**config.mk**
```make
export PLATFORM = ihp-sg13g2
export DESIGN_NAME = regfile_sb
export DESIGN_NICKNAME = d
export VERILOG_FILES = /design/src/rtl/cpu_types_pkg.sv /design/src/rtl/regfile_sb_clr.sv /design/src/rtl/regfile_sb.sv
export SDC_FILE = /design/constraint.sdc
export NUM_CORES = 2
export LEC_CHECK = 0
export BUFFER_PORTS_ARGS = -buffer_cell sg13g2_buf_2
export CAP_MARGIN = 20
export CORE_MARGIN = 20
export CORE_UTILIZATION = 63
export DETAILED_ROUTE_END_ITERATION = 16
export PLACE_DENSITY = 0.89
export RECOVER_POWER = 50
export SYNTH_ARGS = -nofsm -noshare
export SYNTH_HDL_FRONTEND = slang
export SYNTH_SLANG_ARGS = --single-unit
```
**constraint.sdc**
```tcl
create_clock -name CLK -period 1.97 [get_ports CLK]
set_input_delay 0.0985 -clock CLK [delete_from_list [all_inputs] [get_ports CLK]]
set_output_delay 0.0985 -clock CLK [all_outputs]
set_load 0.01 [all_outputs]
```
**src/rtl/cpu_types_pkg.sv**
```systemverilog
// Shared types for the register file: clear-sequencer states
// and default geometry (DEPTH/WIDTH/NREAD).
package cpu_types_pkg;

   localparam int DEF_DEPTH = 32;
   localparam int DEF_WIDTH = 32;
   localparam int DEF_NREAD = 2;

   typedef enum logic {
      IDLE  = 1'b0,
      CLEAR = 1'b1
   } clr_state_e;

endpackage

```
**src/rtl/regfile_sb_clr.sv**
```systemverilog
// Clear sequencer: IDLE/CLEAR FSM plus index counter 1..DEPTH-1.
// Ports: i_clk, i_rst (sync, high), i_clr_req in;
//        o_clr_busy, o_clr_start (entry edge), o_clr_idx out.
import cpu_types_pkg::*;

module regfile_sb_clr #(
   parameter  int DEPTH = DEF_DEPTH,
   localparam int AW    = $clog2(DEPTH)
) (
   input  logic          i_clk,
   input  logic          i_rst,
   input  logic          i_clr_req,
   output logic          o_clr_busy,
   output logic          o_clr_start,
   output logic [AW-1:0] o_clr_idx
);

   localparam logic [AW-1:0] LAST = AW'(DEPTH - 1);

   clr_state_e    r_state;
   clr_state_e    w_state_nxt;
   logic [AW-1:0] r_cnt;
   logic [AW-1:0] w_cnt_nxt;
   logic          w_start;

   always_ff @(posedge i_clk) begin
      if (i_rst) begin
         r_state <= IDLE;
         r_cnt   <= '0;
      end else begin
         r_state <= w_state_nxt;
         r_cnt   <= w_cnt_nxt;
      end
   end

   // Index 0 is hardwired zero, so the sweep starts at 1
   // and takes DEPTH-1 cycles.
   always_comb begin
      w_state_nxt = r_state;
      w_cnt_nxt   = r_cnt;
      w_start     = 1'b0;
      unique case (r_state)
         IDLE: begin
            if (i_clr_req) begin
               w_state_nxt = CLEAR;
               w_cnt_nxt   = AW'(1);
               w_start     = 1'b1;
            end
         end
         CLEAR: begin
            if (r_cnt == LAST) begin
               w_state_nxt = IDLE;
               w_cnt_nxt   = '0;
            end else begin
               w_cnt_nxt = r_cnt + AW'(1);
            end
         end
      endcase
   end

   assign o_clr_busy  = (r_state == CLEAR);
   assign o_clr_start = w_start;
   assign o_clr_idx   = r_cnt;

endmodule

```
**src/rtl/regfile_sb.sv**
```systemverilog
// Register file with per-register scoreboard busy bits and a
// sequential clear. Ports: CLK, RST (sync, high), wen/wsel/wdat
// write, rsel/rdat/rbusy reads, rsv/rsv_sel reserve, clr_req in,
// clr_busy out. Macro REGFILE_SB_BYPASS_EN forwards same-cycle
// writes to matching read ports.
import cpu_types_pkg::*;

module regfile_sb #(
   parameter  int DEPTH = DEF_DEPTH,
   parameter  int WIDTH = DEF_WIDTH,
   parameter  int NREAD = DEF_NREAD,
   localparam int AW    = $clog2(DEPTH)
) (
   input  logic                        CLK,
   input  logic                        RST,
   input  logic                        wen,
   input  logic [AW-1:0]               wsel,
   input  logic [WIDTH-1:0]            wdat,
   input  logic [NREAD-1:0][AW-1:0]    rsel,
   output logic [NREAD-1:0][WIDTH-1:0] rdat,
   output logic [NREAD-1:0]            rbusy,
   input  logic                        rsv,
   input  logic [AW-1:0]               rsv_sel,
   input  logic                        clr_req,
   output logic                        clr_busy
);

   logic [WIDTH-1:0] r_mem [DEPTH];
   logic [DEPTH-1:0] r_busy;

   logic             w_clr_busy;
   logic             w_clr_start;
   logic [AW-1:0]    w_clr_idx;
   logic             w_wacc;
   logic             w_racc;

   regfile_sb_clr #(
      .DEPTH (DEPTH)
   ) u_clr (
      .i_clk       (CLK),
      .i_rst       (RST),
      .i_clr_req   (clr_req),
      .o_clr_busy  (w_clr_busy),
      .o_clr_start (w_clr_start),
      .o_clr_idx   (w_clr_idx)
   );

   assign w_wacc   = wen && (wsel != '0) && !w_clr_busy;
   assign w_racc   = rsv && (rsv_sel != '0) && !w_clr_busy;
   assign clr_busy = w_clr_busy;

   // A write accepted on the clear-entry edge still lands;
   // the sweep then zeroes it.
   always_ff @(posedge CLK) begin
      if (RST) begin
         for (int i = 0; i < DEPTH; i++) begin
            r_mem[i] <= '0;
         end
      end else begin
         if (w_wacc) begin
            r_mem[wsel] <= wdat;
         end
         if (w_clr_busy) begin
            r_mem[w_clr_idx] <= '0;
         end
      end
   end

   // Reserve is applied after the write-clear so it wins
   // when both hit the same index.
   always_ff @(posedge CLK) begin
      if (RST) begin
         r_busy <= '0;
      end else if (w_clr_start) begin
         r_busy <= '0;
      end else begin
         if (w_wacc) begin
            r_busy[wsel] <= 1'b0;
         end
         if (w_racc) begin
            r_busy[rsv_sel] <= 1'b1;
         end
      end
   end

   always_comb begin
      rdat  = '0;
      rbusy = '0;
      for (int i = 0; i < NREAD; i++) begin
         if (rsel[i] != '0) begin
            rdat[i]  = r_mem[rsel[i]];
            rbusy[i] = r_busy[rsel[i]];
`ifdef REGFILE_SB_BYPASS_EN
            if (w_wacc && (wsel == rsel[i])) begin
               rdat[i]  = wdat;
               rbusy[i] = 1'b0;
            end
`endif
         end
      end
   end

endmodule

```
[Yosys cells after proc, flatten, opt, wreduce, memory -nomap -nowiden]
Memories as Yosys holds them, arrays and structs flattened.
Cells that the tools add are included.
Cells by class
  equality and inequality tests: 2
  magnitude comparators: 6
  multiplexer cells: 37
  $add $sub $neg: 1
  bitwise logic cells: 4
  reduce and logical (&&, ||, !) cells: 14
Operators with widths (number)
  32-bit 2-to-1 mux: 8
  32-bit OR reduction: 2
  32-bit AND: 1
  32-bit NOT: 1
  32-bit OR: 1
  5-bit by 6-bit less-than comparator with 1-bit output (second input constant): 4
  5-bit 2-to-1 mux: 4
  5-bit nonzero test: 4
  1-bit 2-to-1 mux: 19
  1-bit binary-select mux with 5-bit select: 2
  1-bit demux with 5-bit select: 2
  5-bit by 1-bit greater-or-equal comparator with 1-bit output (second input constant): 2
  5-bit case mux with 2 select lines: 1
  1-bit logical AND: 6
  5-bit by 1-bit adder with 5-bit output (second input constant): 1
  5-bit equality test (second input constant): 1
  2-bit inequality test (second input constant): 1
  1-bit case mux with 2 select lines: 1
  2-bit OR reduction: 1
  1-bit logical NOT: 1
  1-bit NOT: 1
Word-level totals
  memories: 1
  flip-flop bits (word level): 38
  bits in writable memories: 1024
  output and inout bits: 67
Memory list
  r_mem: depth 32, width 32, read ports 2, clocked after memory_dff 0, wr ports 32, RTL line regfile_sb.sv:28  | logic [WIDTH-1:0] r_mem [DEPTH];

[Longest topological paths before layout]
  depth in word-level cells: 11
  gate-level depth with buffers: 11

[Modules after synthesis]
A second synthesis with hierarchy kept.
Second synthesis, totals
  cell total of the unflattened synthesis: 5481
  area total of the unflattened synthesis: 115088.2 um2
Modules (own cells, without submodules)
  regfile_sb: instances 1, cells an instance 5443, area each 114489.5 um2
  regfile_sb_clr: instances 1, cells an instance 38, area each 598.7 um2

[Worst setup path after synthesis]
Ideal clock, no wire load.
  kind: register to register
  from: reg u_clr.r_state (netlist: u_clr.o_clr_busy)
  to: mem r_mem[26][10] in the netlist's numbering
  buffers on the path: 5
  slack: 548 ps
  period minus slack after synthesis: 1422 ps
  library setup time: 122 ps
  required time: 1848 ps
  cell stages (with the launch flop): 11
  arrival: 1300 ps
  cell sequence: dfrbpq_1 buf_16 nand2b_2 buf_8 mux2_2 buf_8 nand4_1 nor2_2 buf_8 buf_16 mux2_1
RTL lines
  from (decl): RTL line regfile_sb_clr.sv:20  | clr_state_e r_state;
  from (signal assigned): RTL line regfile_sb_clr.sv:31  | r_state <= w_state_nxt;
  to (decl): RTL line regfile_sb.sv:28

==> parameters.txt <==
Parameter                              Value

Outcome
  Status    complete, but fails checks
  Violated checks    max-fanout violations, negative setup slack

Floorplanning
  CORE AREA    178,000 um^2
  Well-Tap Cells    0
  Total die area    217,000 um^2
  Initial core utilization    64.0%
  Die extent in y    466 um
  IO Pins    124
  Chip Width    466 um
  Placement Rows    111

Detailed routing
  Average wire per standard cell    49.7 um
  Count of vias placed by the detailed router    58,400
  Post-detailed-route DRC marker count    0
  Metal2 routed wirelength after detailed routing    145,000 um
  Count of routing violations after the opening detailed-route iteration    8,055
  Detail-routed via count per cell    8.27
  Number of iterations in the first detailed-routing pass    5
  DRT antenna net count    0
  Metal4 WL    64,900 um
  Wire length on Metal3    138,000 um
  Total Routed Length    351,000 um

Logic synthesis
  Share of the yosys chip area belonging to registers    45.5%
  Dominant register cell in the synthesized netlist    sg13g2_dfrbpq_1
  Number of library cell types mapped by synthesis    37
  Top-count cell post-synth    sg13g2_dfrbpq_1
  Top-area cell type share of the netlist area    45.5%
  Leading cell types by total area after synthesis    sg13g2_dfrbpq_1, sg13g2_mux4_1, sg13g2_mux2_1, sg13g2_nand3b_1, sg13g2_o21ai_1
  Gate count after technology mapping    5,307
  Post-synthesis instance area    114,000 um^2
  #FFs+latches synth    1,061
  Library cell with the largest summed area after synthesis    sg13g2_dfrbpq_1
  Mean cell area of the mapped netlist    21.5 um^2
  Commonest cells post-synth    sg13g2_dfrbpq_1, sg13g2_o21ai_1, sg13g2_nand3b_1
  Count of synthesis-stage warnings from yosys    1

Global route
  Antenna violations before repair    2
  Via count of the first global-routing pass    54,000
  Overall global routing resource usage    20.0%
  First-pass GRT wire length    488,000 um
  Largest net degree at the start of global routing    17
  Total overflow reported by the global router    0

Worst setup path
  Crit Path Max Fanout    8
  Startpoint type of the worst setup path    flop
  Data arrival time at the worst-slack endpoint    2.37 ns
  Required time of the critical path    2.23 ns
  Category of the most critical setup path    flop to flop
  Worst Setup End Kind    flop

Clock network
  Worst-path clk slew    0.03 ns
  Clock root buffer    sg13g2_buf_16
  Cts bufs inserted    182
  Max Buffers Root-to-Sink    4
  TritonCTS clock tree    done
  Count of H-tree levels built during CTS    5
  Source-to-sink clock delay at the later pin of the worst-skew pair    0.43 ns
  Number of sinks handled by clock tree synthesis    1,061

Placed design
  HPWL after detailed placement    226,000 um
  Number of buffers added on ports    123
  Placer Congestion    0.525
  Placed cells    6,801
  Placed inst area    123,000 um^2

Finish
  Net count, final    7,112
  Final standard cell count with taps included and fillers excluded    7,059
  Post-route cell area    133,000 um^2
  Final antenna diode count    0
  Fraction of final layout cells sized beyond drive strength 1    9.58%
  Area overhead of the layout relative to synthesis    16.4%

Pwr
  Power per standard cell area    414 nW/um^2
  Worst ir drop on vdd    13.3 mV
  Leakage power    4000 nW
  Total power    0.0551 W

Timing
  Transition at the pin with the smallest max-transition slack    0.700 ns
  Max Clock Skew    0.0209 ns
  Fraction of the cycle the final worst path needs    107%
  Hold Vio Cnt, Final    0
  Clock period minus worst slack    2.11 ns
  Slew HR    72.1%
  Number of slew-limit violations in the final report    0
  Final worst slack    -0.141 ns
  Finish-stage setup viols    202
  Setup repair after global routing missed its margin    true
  Worst hold-check slack    0.0823 ns
  Max-fanout violation count    1
  Final total negative setup slack    -7.22 ns
  Highest achievable clock rate    474 MHz

Hold path
  Tightest Hold Check Type    input pin to flop

Job
  Max-cap violations    0
==> report_power, final <==
part | internal (W) | switching, W
sequential | 0.0294 | 0.000125
combinational | 0.00195 | 0.00230
clock | 0.0139 | 0.00739
==> metrics by stage <==
step | setup slack [ns] | util [%]
floorplan | 0.548 | -
global placement | -0.253 | 69.2
detailed placement | -0.280 | 69.2
CTS | -0.0462 | 74.3
global route | -0.160 | 74.5
finish | -0.141 | 74.5
==> flip-flops by register name, summed over array words and instances, names as in the netlist <==
name              flops
r_busy               31
u_clr.o_clr_idx       5
u_clr.o_clr_busy      1
r_mem              1024
==> timing repair <==
item,in CTS,in global routing
hold buffers,34,6
pin swaps,3,15
setup buffers,3,27
setup endpoints to repair,36,401
resized for setup,32,50
hold endpoints to repair,139,20
==> routing by layer <==
metal   vias up  track usage, %  part of all wire (%)
Metal1    23400               -                     -
Metal2    27900            47.0                    41
Metal3     6805            28.2                    39
Metal4      294            6.90                    18
Metal5        -           0.304                  0.90
==> cells in the final DEF (no fill, tap or decap), types with 79 or more instances in the layout <==
cell type | synthesis | layout
sg13g2_tiehi | 1 | 1061
sg13g2_dfrbpq_1 | 1061 | 1047
sg13g2_buf_1 | 244 | 730
sg13g2_o21ai_1 | 666 | 666
sg13g2_nand3b_1 | 611 | 611
sg13g2_mux2_1 | 580 | 581
sg13g2_mux4_1 | 459 | 459
sg13g2_nor2b_1 | 451 | 449
sg13g2_buf_2 | 206 | 320
sg13g2_buf_16 | 12 | 188
sg13g2_a22oi_1 | 145 | 145
sg13g2_nand2_1 | 141 | 131
sg13g2_a221oi_1 | 102 | 102
sg13g2_and2_1 | 90 | 89
sg13g2_buf_4 | 162 | 79
==> kinds of logic after synthesis <==
family	count (synthesis)	synth area share [%]
muxes	1042	24.6
other	1	0.00636
AOI/OAI and AO/OA	993	8.72
buffers and inverters	722	7.61
DFF	1061	45.5
xor gates and xnor gates	1	0.0127
and+or+nand+nor	1487	13.5
==> final cells by class <==
class	instances	area [um^2]
Timing Repair Buffer	1217	11100
Clock buffer	188	8510
Sequential cell	1061	52000
Inverter	9	49.0
Multi-Input combinational cell	3523	53500
Tie cell	1061	7700
Fill cell	5977	45500
==> worst max-delay path, cell delays in order, from the launching register on <==
cell and delay [ns]:
sg13g2_dfrbpq_1 0.23, sg13g2_buf_1 0.16, sg13g2_nand3b_1 0.12, sg13g2_a21oi_1 0.14, sg13g2_buf_1 0.15, sg13g2_buf_1 0.11
sg13g2_nand3_1 0.07, sg13g2_buf_1 0.35, sg13g2_buf_1 0.31, sg13g2_nand3b_1 0.20, sg13g2_o21ai_1 0.11
==> worst paths after layout <==
check	startpoint	end	slack (ns)	cells after the start
worst max-delay path	u_clr.o_clr_busy	r_mem[19][5]	-0.14	10
worst min-delay path	wsel[3]	r_busy[1]	0.08	5
worst max register to register	u_clr.o_clr_busy	r_mem[19][5]	-0.14	10
worst min register to register	r_mem[0][23]	r_mem[0][23]	0.28	1
No activity file was read; power rests on OpenSTA's default activity.
